$ cat config.mk
export PLATFORM = asap7
export DESIGN_NAME = dtc_vote_acc
export DESIGN_NICKNAME = d
export VERILOG_FILES = /design/src/rtl/dtc_pkg.sv /design/src/rtl/dtc_vote_counter.sv /design/src/rtl/dtc_vote_acc.sv
export SDC_FILE = /design/constraint.sdc
export NUM_CORES = 1
export LEC_CHECK = 0
export CELL_PAD_IN_SITES_DETAIL_PLACEMENT = 0
export CELL_PAD_IN_SITES_GLOBAL_PLACEMENT = 1
export CORE_UTILIZATION = 52
export CORNER = TC
export CTS_CLUSTER_SIZE = 12
export DETAILED_ROUTE_END_ITERATION = 7
export DONT_BUFFER_PORTS = 1
export PLACE_DENSITY_LB_ADDON = 0.05
export SLEW_MARGIN = 20
export SYNTH_ARGS = -nofsm -noshare
export SYNTH_HDL_FRONTEND = slang
export SYNTH_SLANG_ARGS = --single-unit
$ cat constraint.sdc
# times in ps, capacitances in fF
create_clock -name clk -period 470 [get_ports clk]
set_clock_uncertainty 10 [all_clocks]
set_input_delay 70.5 -clock clk [delete_from_list [all_inputs] [get_ports clk]]
set_output_delay 70.5 -clock clk [all_outputs]
set_load 5 [all_outputs]
$ cat src/rtl/dtc_pkg.sv
// Shared types and constants for the decision-tree class vote accumulator.
package dtc_pkg;

  localparam int NUM_CLASSES = 8;
  localparam int CLS_W       = 3;

  typedef enum logic [1:0] {
    ACC  = 2'd0,
    SCAN = 2'd1,
    OUT  = 2'd2
  } state_e;

  function automatic logic is_last_class(input logic [CLS_W-1:0] idx);
    return idx == CLS_W'(NUM_CLASSES - 1);
  endfunction

endpackage

$ cat src/rtl/dtc_vote_counter.sv
// One vote counter: synchronous clear wins over increment; never wraps because
// the owner stops accepting samples at the window size.
module dtc_vote_counter #(
  parameter int CNT_W = 5
) (
  input  logic             clk,
  input  logic             rst,
  input  logic             clr,
  input  logic             inc,
  output logic [CNT_W-1:0] count
);

  logic [CNT_W-1:0] count_r;

  // count register
  always_ff @(posedge clk or posedge rst) begin
    if (rst) begin
      count_r <= '0;
    end else if (clr) begin
      count_r <= '0;
    end else if (inc) begin
      count_r <= count_r + CNT_W'(1'b1);
    end
  end

  assign count = count_r;

endmodule

$ cat src/rtl/dtc_vote_acc.sv
// Majority vote over a window of classifier decisions: accumulate, scan the
// eight vote counters for the argmax, then hold the result until taken.
module dtc_vote_acc
  import dtc_pkg::*;
#(
  parameter int WINDOW = 16,
  parameter int CNT_W  = $clog2(WINDOW + 1)
) (
  input  logic             clk,
  input  logic             rst,
  input  logic             in_valid,
  input  logic [2:0]       in_class,
  output logic             in_ready,
  input  logic             flush,
  output logic             out_valid,
  input  logic             out_ready,
  output logic [2:0]       out_class,
  output logic [CNT_W-1:0] out_count,
  output logic [CNT_W-1:0] out_total
);

  state_e           state_r, state_nxt_s;
  logic [CNT_W-1:0] vote_s [NUM_CLASSES];
  logic [NUM_CLASSES-1:0] inc_s;
  logic [CNT_W-1:0] sample_cnt_r, cnt_nxt_s;
  logic [2:0]       scan_idx_r, best_cls_r, sel_cls_s;
  logic [CNT_W-1:0] best_cnt_r, cand_cnt_s, sel_cnt_s;
  logic             accept_s, close_s, take_s, better_s, scan_last_s;
  logic             in_ready_r, out_valid_r;
  logic [2:0]       out_class_r;
  logic [CNT_W-1:0] out_count_r, out_total_r;

  for (genvar i = 0; i < NUM_CLASSES; i++) begin : g_vote
    dtc_vote_counter #(.CNT_W(CNT_W)) u_cnt (
      .clk   (clk),
      .rst   (rst),
      .clr   (take_s),
      .inc   (inc_s[i]),
      .count (vote_s[i])
    );
  end

  // acceptance, window close and argmax compare
  always_comb begin
    accept_s    = in_valid && in_ready_r && (state_r == ACC);
    cnt_nxt_s   = sample_cnt_r + CNT_W'(accept_s);
    // a flush counts the sample accepted in the same cycle
    close_s     = (accept_s && (cnt_nxt_s == CNT_W'(WINDOW))) ||
                  (flush && (cnt_nxt_s != '0));
    take_s      = out_valid_r && out_ready;
    cand_cnt_s  = vote_s[scan_idx_r];
    // strict compare keeps the lowest class code on a tie
    better_s    = cand_cnt_s > best_cnt_r;
    sel_cnt_s   = better_s ? cand_cnt_s : best_cnt_r;
    sel_cls_s   = better_s ? scan_idx_r : best_cls_r;
    scan_last_s = is_last_class(scan_idx_r);
    inc_s       = '0;
    for (int i = 0; i < NUM_CLASSES; i++) begin
      inc_s[i] = accept_s && (in_class == 3'(i));
    end
  end

  // next-state decode
  always_comb begin
    state_nxt_s = state_r;
    case (state_r)
      ACC: begin
        if (close_s) state_nxt_s = SCAN;
        else         state_nxt_s = ACC;
      end
      SCAN: begin
        if (scan_last_s) state_nxt_s = OUT;
        else             state_nxt_s = SCAN;
      end
      OUT: begin
        if (take_s) state_nxt_s = ACC;
        else        state_nxt_s = OUT;
      end
      default: state_nxt_s = ACC;
    endcase
  end

  // state register
  always_ff @(posedge clk or posedge rst) begin
    if (rst) state_r <= ACC;
    else     state_r <= state_nxt_s;
  end

  // sample counter
  always_ff @(posedge clk or posedge rst) begin
    if (rst) begin
      sample_cnt_r <= '0;
    end else if (take_s) begin
      sample_cnt_r <= '0;
    end else if (accept_s) begin
      sample_cnt_r <= cnt_nxt_s;
    end
  end

  // scan index and running best
  always_ff @(posedge clk or posedge rst) begin
    if (rst) begin
      scan_idx_r <= 3'd0;
      best_cnt_r <= '0;
      best_cls_r <= 3'd0;
    end else if ((state_r == ACC) && close_s) begin
      scan_idx_r <= 3'd0;
      best_cnt_r <= '0;
      best_cls_r <= 3'd0;
    end else if (state_r == SCAN) begin
      scan_idx_r <= scan_idx_r + 3'd1;
      best_cnt_r <= sel_cnt_s;
      best_cls_r <= sel_cls_s;
    end
  end

  // registered handshake flags; out_valid trails entry to OUT by one cycle
  always_ff @(posedge clk or posedge rst) begin
    if (rst) begin
      in_ready_r  <= 1'b1;
      out_valid_r <= 1'b0;
    end else begin
      in_ready_r  <= (state_nxt_s == ACC);
      out_valid_r <= (state_r == OUT) && (state_nxt_s == OUT);
    end
  end

  // result registers, loaded as the last class is examined
  always_ff @(posedge clk or posedge rst) begin
    if (rst) begin
      out_class_r <= 3'd0;
      out_count_r <= '0;
      out_total_r <= '0;
    end else if ((state_r == SCAN) && scan_last_s) begin
      out_class_r <= sel_cls_s;
      out_count_r <= sel_cnt_s;
      out_total_r <= sample_cnt_r;
    end
  end

  assign in_ready  = in_ready_r;
  assign out_valid = out_valid_r;
  assign out_class = out_class_r;
  assign out_count = out_count_r;
  assign out_total = out_total_r;

endmodule
=== Yosys cells after proc, flatten, opt, wreduce, memory -nomap -nowiden ===
Cells that the tools add are included.

* Bits in writable memories: 0
* Memories kept: 0
* Register bits: 73
* Word-level logic and storage cells: 107
* Memory bits (read-only): 0
* Latch bits: 0

* Div/mod/pow operators: 0
* Reduce and logical (&&, ||, !) cells: 31
* Shift-type cells: 0
* Multiplexer cells: 33
* Equal/unequal tests: 12
* Multiply operators: 0
* Order comparisons: 2
* Add/subtract/negate cells: 10
* Bitwise logic cells: 1

{| class="wikitable"
|+ Operator list
! kind !! count
|-
| $mux W5 || 23
|-
| $add A5 B1 Y5 const B || 8
|-
| $reduce_bool A2 Y1 || 10
|-
| $logic_and A1 B1 Y1 || 16
|-
| $bmux W5 S3 || 1
|-
| $eq A3 B3 Y1 const B || 5
|-
| $mux W3 || 5
|-
| $eq A3 B2 Y1 const B || 2
|-
| $pmux W2 S3 || 1
|-
| $add A5 B1 Y5 || 1
|-
| $eq A5 B5 Y1 const B || 1
|-
| $gt A5 B5 Y1 || 1
|-
| $reduce_bool A5 Y1 || 1
|-
| $eq A2 B2 Y1 const B || 2
|-
| $ge A4 B4 Y1 const B || 1
|-
| $logic_not A2 Y1 || 2
|-
| $mux W2 || 2
|-
| $not A3 Y4 || 1
|-
| $add A3 B1 Y3 const B || 1
|-
| $eq A3 B1 Y1 const B || 1
|-
| $logic_not A3 Y1 || 1
|-
| $eq A2 B1 Y1 const B || 1
|-
| $logic_or A1 B1 Y1 || 1
|-
| $mux W1 || 1
|}

=== Longest topological paths before layout ===
Gate-level depths: netlist of the first run.

* Depth after elaboration: 10
* Depth in mapped cells: 12
* Gate-level depth less buffers: 8

=== Cells and area by module ===
Synthesis of the first run repeated with hierarchy kept, for this count alone.

* Cell total of the unflattened synthesis: 449
* Area total of the unflattened synthesis: 66.791 um2

{| class="wikitable"
|+ Modules (own cells, without submodules)
! module !! sequential area each (um2) !! instances !! area each (um2) !! cells each
|-
| dtc_vote_counter || 1.895 || 8 || 4.359 || 26
|-
| dtc_vote_acc || 12.510 || 1 || 31.916 || 241
|}

=== Worst setup path after synthesis of the first run ===
No wires, ideal clock.

* Path type: register to register
* From: reg scan_idx_r[1]
* To: reg out_count_r[2] (netlist: out_count[2])
* Clock period less this slack: 375.2 ps
* Setup time: 8.5 ps
* Cell stages (with the launch flop): 13
* Data arrival time: 356.7 ps
* Buffers on the path: 4
* Slack: 94.8 ps
* Cell sequence: DFFASRHQNx1 > BUFx12f > INVx11 > BUFx12f > NAND2x1 > AO33x2 > OA33x2 > OA211x2 > AOI221x1 > BUFx6f > BUFx12f > NAND3x1 > OA211x2

* Cells in the longest elaborated chain, start to end: 6
* Elaborated cells between the ends (all ways): 8
* Classes of those cells: 1 x order compare; 1 x eq/ne; 4 x mux; 1 x bitwise; 1 x reduce/logical

{| class="wikitable"
|+ Ends and longest elaborated chain
! item !! RTL line !! source
|-
| from (decl) || dtc_vote_acc.sv:26 || <nowiki>logic [2:0] scan_idx_r, best_cls_r, sel_cls_s;</nowiki>
|-
| from (signal assigned) || dtc_vote_acc.sv:111 || <nowiki>scan_idx_r <= scan_idx_r + 3'd1;</nowiki>
|-
| $not A3 Y4 (implied by the code) || dtc_vote_acc.sv:51 || <nowiki>cand_cnt_s = vote_s[scan_idx_r];</nowiki>
|-
| $bmux W5 S3 || dtc_vote_acc.sv:51 ||
|-
| $mux W5 (implied by the code) (2 in series) || dtc_vote_acc.sv:51 ||
|-
| $gt A5 B5 Y1 || dtc_vote_acc.sv:53 || <nowiki>better_s = cand_cnt_s > best_cnt_r;</nowiki>
|-
| $mux W5 || dtc_vote_acc.sv:54 || <nowiki>sel_cnt_s = better_s ? cand_cnt_s : best_cnt_r;</nowiki>
|-
| to (signal assigned) || dtc_vote_acc.sv:136 || <nowiki>out_count_r <= sel_cnt_s;</nowiki>
|-
| to (decl) || dtc_vote_acc.sv:31 || <nowiki>logic [CNT_W-1:0] out_count_r, out_total_r;</nowiki>
|}

Parallel ways exist; a longest one is shown, timed or not. The select of a mux whose other input is x is not followed.
A chain may end at the register's enable or synchronous reset.

=== Worst setup path after layout of the first run ===
* From: reg scan_idx_r[0]
* To: reg best_cls_r[1]

* Cells in the longest elaborated chain, start to end: 8

{| class="wikitable"
|+ Ends and longest elaborated chain
! item !! RTL line !! source
|-
| $not A3 Y4 (implied by the code) || dtc_vote_acc.sv:51 ||
|-
| $bmux W5 S3 || dtc_vote_acc.sv:51 ||
|-
| $mux W5 (implied by the code) (2 in series) || dtc_vote_acc.sv:51 ||
|-
| $gt A5 B5 Y1 || dtc_vote_acc.sv:53 ||
|-
| $mux W3 || dtc_vote_acc.sv:55 || <nowiki>sel_cls_s = better_s ? scan_idx_r : best_cls_r;</nowiki>
|-
| $mux W3 || dtc_vote_acc.sv:110 || <nowiki>end else if (state_r == SCAN) begin</nowiki>
|-
| $mux W3 || dtc_vote_acc.sv:106 || <nowiki>end else if ((state_r == ACC) && close_s) begin</nowiki>
|-
| to (signal assigned) || dtc_vote_acc.sv:113 || <nowiki>best_cls_r <= sel_cls_s;</nowiki>
|-
| to (decl) || dtc_vote_acc.sv:26 ||
|}

Every way passes these cells. The select of a mux whose other input is x is not followed.

==> results of run 1 <==
-- cells in the mapped netlist (all sizes together) --
library cell	number	area (um^2)
NAND3	4	0.642
DFFASRHQN	73	27.7
OAI21	13	1.52
OR2	16	1.40
AO22	1	0.131
OR4	5	0.510
AO32	3	0.350
OA33	3	0.437
OR3	35	3.06
AO222	6	1.05
AOI21	5	0.583
AOI221	1	0.204
OA21	8	0.816
AND2	20	1.81
OA211	7	0.816
TIEHI	1	0.0437
NAND2	62	5.42
XNOR2	6	0.962
NOR2	6	0.583
XOR2	11	1.76
INV	40	1.91
AND3	41	3.59
AO21	6	0.525
BUF	17	2.32
AO33	7	1.02
AND5	1	0.117
-- per-layer routing --
| metal | share of wire | up-vias | global-route usage |
|---|---|---|---|
| M7 | 0 | - | 0 |
| M6 | 0 | 0 | 0 |
| M5 | 0.028 | 0 | 0.0289 |
| M4 | 0.060 | 28 | 0.0145 |
| M3 | 0.50 | 182 | 0.157 |
| M2 | 0.41 | 2140 | 0.190 |
| M1 | - | 1429 | - |
-- state kept, by name (all words and copies together) (netlist names) --
name and flops:
best_cnt_r 5, out_count 5, in_ready 1, out_valid 1
sample_cnt_r 5, best_cls_r 3, state_r 2, scan_idx_r 3
g_vote.u_cnt.count 40, out_class 3, out_total 5
-- critical path, cell delays in order (launching register included) --
cell,delay (ps)
DFFASRHQNx1,87
INVx2,22
AND2x2,32
AO33x2,46
OA33x2,40
OA211x2,39
AOI221x1,15
BUFx3,40
NOR2x2,26
AO222x2,48
-- cell usage in the layout (no fill, tap or decap), types with 6 or more instances in the layout --
cell type    netlist  routed
DFFASRHQNx1       73      73
TIEHIx1            1      73
NAND2x1           62      62
AND3x1            41      41
INVx1             38      37
OR3x1             35      35
AND2x2            19      19
OR2x2             16      16
OAI21x1           13      13
XOR2x2            11      11
BUFx4              0       9
OA21x2             8       8
AO33x2             7       7
OA211x2            7       7
AO21x1             6       6
AO222x2            6       6
XNOR2x2            6       6
-- final cells by class --
type,instances,area (um^2),share of cell area
clock buffer,13,1.71,0.0263
clock inverter,1,0.0729,0.00112
inverter,40,1.92,0.0296
multi-input combinational,267,27.3,0.421
sequential,73,27.7,0.426
tap,78,2.27,0.0350
tie,73,3.19,0.0492
timing repair buffer,8,0.787,0.0121
-- metrics by stage --
step                setup WS (ps)  hold slack, ps  utilization  total power, uW  std cells
floorplan                    94.8            46.1            -              875        470
global placement             65.6            47.8        0.563              870        537
detailed placement           62.8            48.9        0.563              875        537
CTS                          58.5            2.22        0.579             1000        552
global route                 44.3            13.3        0.580             1040        553
finish                       54.4            12.5        0.580             1000        553
-- kinds of logic (layout without fill, tap and decap cells) --
kind of cell,count (synthesis),count (layout),share of synthesized area
flops,73,73,0.467
xor+xnor,17,17,0.0460
compound gates,60,60,0.126
other cells,1,73,0.000738
simple gates,190,190,0.289
buf+inv,57,62,0.0714
-- power by group through the flow --
stage / clock network (uW) / registers [uW] / logic, uW
global placement: 0 / 389 / 480
finish: 130 / 385 / 487
CTS: 131 / 385 / 487
detailed placement: 0 / 390 / 485
global route: 137 / 392 / 510
floorplan: 0 / 371 / 504
-- path summary, 6_finish.rpt --
path                          startpoint                  endpoint  slack (ps)  cells after the start
max                        scan_idx_r[0]             best_cls_r[1]          54                      9
min                                  rst              out_class[0]          13                      1
max reg2reg                scan_idx_r[0]             best_cls_r[1]          54                      9
min reg2reg                 out_class[2]              out_class[2]          48                      1
max in group asynchronous            rst  g_vote[5].u_cnt.count[0]         323                      2
min in group clk             in_class[0]  g_vote[2].u_cnt.count[0]          18                      3
==> results by group, run 1 <==
Synthesis
  – Post-Syn Instances: 398
  – Yosys reg bits: 73
  – Post-synthesis cell type count: 34
  – Post-synthesis sequential area ratio: 0.467
  – Yosys warns: 1
  – Post-Syn Area: 59.3 um^2
  – Syn_area_per_cell: about 0.15 um^2

Floorplan
  – Die height: about 13 um
  – Core Region: 112 um^2
  – Die W: 12.7 um
  – Initial core utilization: 0.529
  – Die area: 161 um^2
  – Ports: 23
  – Row count: 39

Clocking
  – Clock sink total: 73
  – Root buffer cell: BUFx4
  – CTS Hold Bufs: 1
  – Num CTS Buffers: 9
  – Reg clk slew, reported paths: 22 ps
  – PostCTS Resize Cnt: 0
  – CTS tree: done
  – Max Root-Sink Buffers: 2
  – Clock Latency Late Sink: slightly above 60 ps
  – Setup Fix Bufs, Post-CTS: 0
  – H-tree Lvls: 3

STA
  – Fmax achieved: 2.41 GHz
  – Final Hold Violating Endpoints: 0
  – Final setup vio count: 0
  – Slew @ Worst Pin: 173 ps
  – Crit share post-route: 0.884
  – Count of pins over their slew limit: 0
  – Post-Route Setup TNS: 0 ps
  – Crit path time final: 416 ps
  – RSZ-0062 raised after global routing: false
  – Relative slew margins: 0.461

Finish
  – Share of layout cells above drive strength 1: 0.232
  – Area Overhead vs Synth: 9.60%
  – Fillers: between 600 and 700
  – Number of diodes: 0
  – Nets: between 400 and 500
  – Final Instance Area: 64.9 um^2

Drt
  – Post-route ant nets: 0
  – Via/cell ratio: a little under 7
  – DR WL M3: 516 um
  – Mean routed wirelength per cell: ~1.9 um
  – Residual DRC count: 0
  – Vias: roughly 3.8k
  – Drt first pass iters: 3
  – M2 wire length: ~420 um
  – M4 routed wirelength: 62 um
  – Final wirelength: 1.03 mm
  – Initial drt markers: 119

Pwr
  – Net Sw Frac: 0.408
  – Sequential power share: 0.384
  – Peak VDD IR: 6.82 mV
  – Clock power share: 0.129
  – Switch Pwr: 409 uW
  – Logic pwr share: 0.486
  – Internal power: 593 uW
  – Leak: 0.0412 uW
  – Cell Pwr Density: 15,400 mW/mm^2

Placement
  – Port bufs: 0
  – Global placer's final weighted congestion: approximately 0.56
  – Placed Area: 63.0 um^2
  – HPWL after detailed placement: 745 um

Global route
  – Largest net degree at the start of global routing: 46
  – Total grt overflow: 0
  – Total Routing Usage GR: 0.0795
  – Vias in the first global route: 3,444
  – First-pass GRT wire length: approximately 1.7 mm

Status
  – Status: completed

Worst setup path
  – CP Max Fanout: 19
  – Startpoint Class: flop
  – Setup crit end kind: flop
  – Worst endpoint required time: between 500 and 600 ps
  – Worst EP arrival: 461 ps
  – Setup CP Type: reg2reg

Worst hold path
  – Hold crit path type: in2async

Run
  – Max-cap violations: 0
No activity file was read; power rests on OpenSTA's default activity.
==> inputs of run 2 (changes only) <==
Settings changed: CORE_UTILIZATION 52 to 53, CTS_BUF_LIST from default to BUFx4_ASAP7_75t_R BUFx8_ASAP7_75t_R.
==> run 2 against run 1 <==
Against the previous run: power decreased by 1.6%; worst setup slack gained 1.6 ps; global-route usage hardly changed; sequential power hardly changed; count of clock-buffer cells in the layout decreased by 1; non-clock buffer count rose by 1; cell count did not move; via count increased by 0.71%; hold slack lost 1.1 ps.
==> results by group, run 2 (synthesized netlist as in run 1, its figures left out) <==
Status
  – Status: completed (unchanged)

Worst setup path
  – Startpoint Class: flop (unchanged)
  – Reg2Reg Depth: 9 (unchanged)
  – Setup CP Type: reg2reg (unchanged)
  – Worst R2R Setup Slack: 56 ps (was 54 ps)
  – R2R Path End: best_cnt_r[1] (was best_cls_r[1])
  – Worst EP arrival: 460 ps (was 461 ps)
  – Setup crit end kind: flop (unchanged)
  – Worst endpoint required time: 516 ps (was 515 ps)
  – CP Max Fanout: 19 (unchanged)
  – R2R Path Start: scan_idx_r[0] (unchanged)

Finish
  – Share of layout cells above drive strength 1: 0.235 (was 0.232)
  – Area Overhead vs Synth: 9.15% (was 9.60%)
  – Number of diodes: 0 (unchanged)
  – Final Instance Area: 64.7 um^2 (was 64.9 um^2)
  – Largest register FFs: 40 (unchanged)
  – Register area: 27.7 um^2 (unchanged)
  – Nets: 481 (was 480)
  – Commonest cells after routing, fill and taps aside: DFFASRHQNx1, TIEHIx1, NAND2x1, AND3x1, INVx1 (unchanged)
  – Fillers: 589 (was 624)
  – Area of the multi-input gates: 27.3 um^2 (unchanged)

STA
  – Fmax achieved: 2.42 GHz (was 2.41 GHz)
  – Fin worst setup slack: 55.9 ps (was 54.4 ps)
  – Final setup vio count: 0 (unchanged)
  – Final Hold Violating Endpoints: 0 (unchanged)
  – Count of pins over their slew limit: 0 (unchanged)
  – Crit path time final: 414 ps (was 416 ps)
  – Relative slew margins: 0.425 (was 0.461)
  – Slew @ Worst Pin: 184 ps (was 173 ps)
  – WHS: 11.5 ps (was 12.5 ps)
  – Crit share post-route: 0.881 (was 0.884)
  – RSZ-0062 raised after global routing: false (unchanged)
  – Post-Route Setup TNS: 0 ps (unchanged)

Clocking
  – Max Root-Sink Buffers: 2 (unchanged)
  – PostCTS Resize Cnt: 0 (unchanged)
  – CTS tree: done (unchanged)
  – CTS Hold Bufs: 2 (was 1)
  – Root buffer cell: BUFx4 (unchanged)
  – Num CTS Buffers: 9 (unchanged)
  – Clock Latency Late Sink: 63 ps (was 62 ps)
  – H-tree Lvls: 3 (unchanged)
  – Clock sink total: 73 (unchanged)
  – Setup Fix Bufs, Post-CTS: 0 (unchanged)
  – Reg clk slew, reported paths: 22 ps (about the same)

Placement
  – Port bufs: 0 (unchanged)
  – Pre-CTS setup slack: 64.3 ps (was 62.8 ps)
  – Placed Area: 62.9 um^2 (was 63.0 um^2)
  – HPWL after detailed placement: 729 um (was 745 um)
  – Global placer's final weighted congestion: 0.552 (was 0.558)

Global route
  – Total Routing Usage GR: 0.0799 (was 0.0795)
  – First-pass GRT wire length: 1.66 mm (was 1.65 mm)
  – Largest net degree at the start of global routing: 55 (was 46)
  – Total grt overflow: 0 (unchanged)
  – Vias in the first global route: 3,323 (was 3,444)

Pwr
  – Final Power: 986 uW (was 1000 uW)
  – Peak VDD IR: 6.21 mV (was 6.82 mV)
  – Cell Pwr Density: 15,200 mW/mm^2 (was 15,400 mW/mm^2)
  – Leak: 0.0407 uW (was 0.0412 uW)

Drt
  – Residual DRC count: 0 (unchanged)
  – Initial drt markers: 149 (was 119)
  – Drt first pass iters: 4 (was 3)
  – Vias: 3,806 (was 3,779)
  – Final wirelength: 1.01 mm (was 1.03 mm)
  – Via/cell ratio: 6.88 (was 6.83)
  – Post-route ant nets: 0 (unchanged)
  – Mean routed wirelength per cell: 1.83 um (was 1.87 um)

Floorplan
  – Die W: 12.6 um (was 12.7 um)
  – Ports: 23 (unchanged)
  – Die area: 158 um^2 (was 161 um^2)
  – Die height: 12.6 um (was 12.7 um)
  – Core Region: 108 um^2 (was 112 um^2)
  – Initial core utilization: 0.548 (was 0.529)
  – Row count: 38 (was 39)

Run
  – Max-cap violations: 0 (unchanged)

Worst hold path
  – Hold crit path type: in2async (unchanged)
[run 2: cell count changes in the layout (fill, tap and decap cells not counted)]
cell,change
BUFx10,-3
INVx2,+2
BUFx2,+1
BUFx3,+1
BUFx4,+1
BUFx6f,-1
BUFx8,+1
[run 2: how the worst max path moves through the flow]
stage	from	end	cells after the start
after CTS	scan_idx_r[0]	best_cnt_r[1]	9
final	scan_idx_r[0]	best_cnt_r[1]	9
after global routing	scan_idx_r[1]	best_cnt_r[1]	10
after global placement	scan_idx_r[0]	best_cls_r[2]	9
after floorplan	scan_idx_r[1]	out_count[2]	12
after detailed placement	scan_idx_r[0]	best_cls_r[1]	9
[run 2: metal layers]
| metal | wire (um) | part of all wire | track usage |
|---|---|---|---|
| M7 | 0 | 0 | 0 |
| M2 | 434 | 0.43 | 0.205 |
| M5 | 27 | 0.027 | 0.0275 |
| M6 | 0 | 0 | 0 |
| M3 | 487 | 0.48 | 0.147 |
| M4 | 63 | 0.062 | 0.0160 |
[run 2: final cells by class]
class                   instances  area share
flip-flops and latches         73       0.428
multi-input cells             267       0.422
tie cells                      73      0.0494
well taps                      76      0.0343
inverters                      40      0.0298
clock buffers                  12      0.0212
repair buffers                  9      0.0124
clock inverters                 3     0.00293
[run 2: metrics by stage]
stage | instances | utilization
2_1_floorplan | 470 | -
3_5_place_dp | 535 | 0.582
3_3_place_gp | 535 | 0.582
5_1_grt | 553 | 0.599
4_1_cts | 552 | 0.598
6_report | 553 | 0.599
[run 2: critical path: stages (launching register included)]
cell         delay (ps)
DFFASRHQNx1          88
AND2x4               37
OA211x2              35
AO21x1               29
OA33x2               41
OA211x2              37
AOI221x1             16
BUFx3                41
NOR2x2               26
AO222x2              47
[run 2: power by group]
part	switching, uW	leakage (uW)	internal, uW	total (uW)
Sequential	95.5	0.0119	287	383
Combinational	251	0.0270	236	488
Clock	60.7	0.00185	54.1	115
Total	408	0.0407	578	986
==> inputs of run 3 (changes only) <==
Settings changed: CORE_UTILIZATION 53 to 52.
==> run 3 against run 2 <==
Against the previous run: register-to-register slack about the same; combinational power barely moved; core utilization is 2.3 points lower; sequential power is essentially flat; die area increased by 1.6%; sequential share of layout area increased by 0.12 points; sequential cell count did not move; clock power decreased by 9%; count of clock-buffer cells in the layout down 2; first-iteration DRC count down 12%; non-clock buffer count down 1; highest routed layer unchanged.
==> results by group, run 3 (synthesized netlist as in run 1, its figures left out) <==
Placement
  – HPWL after detailed placement: 745 um (was 729 um)
  – Pre-CTS setup slack: 62.8 ps (was 64.3 ps)
  – Placed Area: 63.0 um^2 (was 62.9 um^2)
  – Port bufs: 0 (unchanged)
  – Global placer's final weighted congestion: 0.558 (was 0.552)

Finish
  – Area Overhead vs Synth: 8.86% (was 9.15%)
  – Final Instance Area: 64.5 um^2 (was 64.7 um^2)
  – Number of diodes: 0 (unchanged)
  – Largest register FFs: 40 (unchanged)
  – Commonest cells after routing, fill and taps aside: DFFASRHQNx1, TIEHIx1, NAND2x1, AND3x1, INVx1 (unchanged)
  – Share of layout cells above drive strength 1: 0.232 (was 0.235)
  – Nets: 480 (was 481)
  – Fillers: 634 (was 589)

Floorplan
  – Row count: 39 (was 38)
  – Initial core utilization: 0.529 (was 0.548)
  – Die height: 12.7 um (was 12.6 um)
  – Ports: 23 (unchanged)
  – Die W: 12.7 um (was 12.6 um)
  – Die area: 161 um^2 (was 158 um^2)
  – Core Region: 112 um^2 (was 108 um^2)

STA
  – Count of pins over their slew limit: 0 (unchanged)
  – RSZ-0062 raised after global routing: false (unchanged)
  – Post-Route Setup TNS: 0 ps (unchanged)
  – Final Hold Violating Endpoints: 0 (unchanged)
  – Relative slew margins: 0.462 (was 0.425)
  – Crit path time final: 415 ps (was 414 ps)
  – Slew @ Worst Pin: 172 ps (was 184 ps)
  – Final setup vio count: 0 (unchanged)
  – Fin worst setup slack: 54.6 ps (was 55.9 ps)
  – Crit share post-route: 0.884 (was 0.881)
  – Fmax achieved: 2.41 GHz (was 2.42 GHz)

Pwr
  – Cell Pwr Density: 15,100 mW/mm^2 (was 15,200 mW/mm^2)
  – Leak: 0.0404 uW (was 0.0407 uW)
  – Peak VDD IR: 6.75 mV (was 6.21 mV)

Worst setup path
  – Critical Path Sink: best_cls_r[1] (was best_cnt_r[1])
  – Reg2Reg Depth: 9 (unchanged)
  – Setup crit end kind: flop (unchanged)
  – Critical-path cell list: INVx2 -> AND2x2 -> AO33x2 -> OA33x2 -> OA211x2 -> AOI221x1 -> BUFx3 -> NOR2x2 -> AO222x2 (was AND2x4 -> OA211x2 -> AO21x1 -> OA33x2 -> OA211x2 -> AOI221x1 -> BUFx3 -> NOR2x2 -> AO222x2)
  – Worst endpoint required time: 516 ps (about the same)
  – Startpoint Class: flop (unchanged)
  – R2R Path End: best_cls_r[1] (was best_cnt_r[1])
  – CP Max Fanout: 19 (unchanged)
  – Worst R2R Setup Slack: 55 ps (was 56 ps)
  – R2R Path Start: scan_idx_r[0] (unchanged)
  – CP max stage delay: 87 ps (was 88 ps)
  – Critical-path top delay cell: DFFASRHQNx1 (unchanged)
  – Critical Path Source: scan_idx_r[0] (unchanged)
  – Setup CP Type: reg2reg (unchanged)
  – Worst EP arrival: 461 ps (was 460 ps)

Status
  – Status: completed (unchanged)

Global route
  – First-pass GRT wire length: 1.65 mm (was 1.66 mm)
  – Total Routing Usage GR: 0.0794 (was 0.0799)
  – Vias in the first global route: 3,448 (was 3,323)
  – Largest net degree at the start of global routing: 46 (was 55)
  – Total grt overflow: 0 (unchanged)

Drt
  – Post-route ant nets: 0 (unchanged)
  – Drt first pass iters: 4 (unchanged)
  – Vias: 3,784 (was 3,806)
  – Final wirelength: 1.03 mm (was 1.01 mm)
  – Initial drt markers: 131 (was 149)
  – Mean routed wirelength per cell: 1.86 um (was 1.83 um)
  – Via/cell ratio: 6.84 (was 6.88)
  – Residual DRC count: 0 (unchanged)

Clocking
  – Clock sink total: 73 (unchanged)
  – Num CTS Buffers: 9 (unchanged)
  – Root buffer cell: BUFx4 (unchanged)
  – H-tree Lvls: 3 (unchanged)
  – Reg clk slew, reported paths: 22 ps (about the same)
  – PostCTS Resize Cnt: 0 (unchanged)
  – Max Root-Sink Buffers: 2 (unchanged)
  – Clock Latency Late Sink: 62 ps (was 63 ps)
  – CTS tree: done (unchanged)

Run
  – Max-cap violations: 0 (unchanged)

Worst hold path
  – Hold crit path type: in2async (unchanged)
[run 3: area by class of cell]
| type | count | area, um^2 | share of cell area |
|---|---|---|---|
| clock buffer | 10 | 1.09 | 0.0170 |
| sequential | 73 | 27.7 | 0.429 |
| timing repair buffer | 8 | 0.787 | 0.0122 |
| tap | 78 | 2.27 | 0.0353 |
| clock inverter | 4 | 0.248 | 0.00384 |
| multi-input combinational | 267 | 27.3 | 0.423 |
| inverter | 40 | 1.92 | 0.0298 |
| tie | 73 | 3.19 | 0.0495 |
[run 3: per-layer routing]
| metal | track usage | vias up | wire (um) |
|---|---|---|---|
| M4 | 0.0145 | 28 | 62 |
| M2 | 0.188 | 2148 | 420 |
| M6 | 0 | 0 | 0 |
| M3 | 0.159 | 179 | 516 |
| M7 | 0 | - | 0 |
| M5 | 0.0289 | 0 | 29 |
| M1 | - | 1429 | - |
[run 3: timing repair]
action                                 in CTS  in global routing
hold buffers                                1                  1
endpoints found under the hold margin       1                  1
setup buffers                               0                  0
[run 3: worst min-delay path by stage]
stage                             from  slack [ps]                        to
after floorplan           out_class[0]          46              out_class[0]
after CTS                    out_ready           2  g_vote[7].u_cnt.count[4]
after detailed placement  out_class[1]          49              out_class[1]
after global routing               rst          13              out_class[0]
after global placement    out_class[1]          48              out_class[1]
final                              rst          12              out_class[0]
[run 3: worst max-delay path: cells and delay by family, from the launching register on]
kind                   cells  cell delay, ps
AOI/OAI and AO/OA          5             188
DFF                        1              87
buffers and inverters      2              62
and+or+nand+nor            2              58
[run 3: power by group]
part | internal [uW] | total (uW) | leakage (uW) | switching, uW
Combinational | 236 | 487 | 0.0270 | 250
Sequential | 287 | 385 | 0.0119 | 97.4
Clock | 44.0 | 105 | 0.00154 | 60.6
[run 3: through the flow]
stage                     utilization  hold WS (ps)  std cells  power [uW]
after floorplan                     -          46.1        470         875
after global placement          0.563          47.8        537         870
after detailed placement        0.563          48.9        537         875
after CTS                       0.575          1.96        552         978
after global routing            0.576          13.4        553        1010
final                           0.576          12.4        553         976
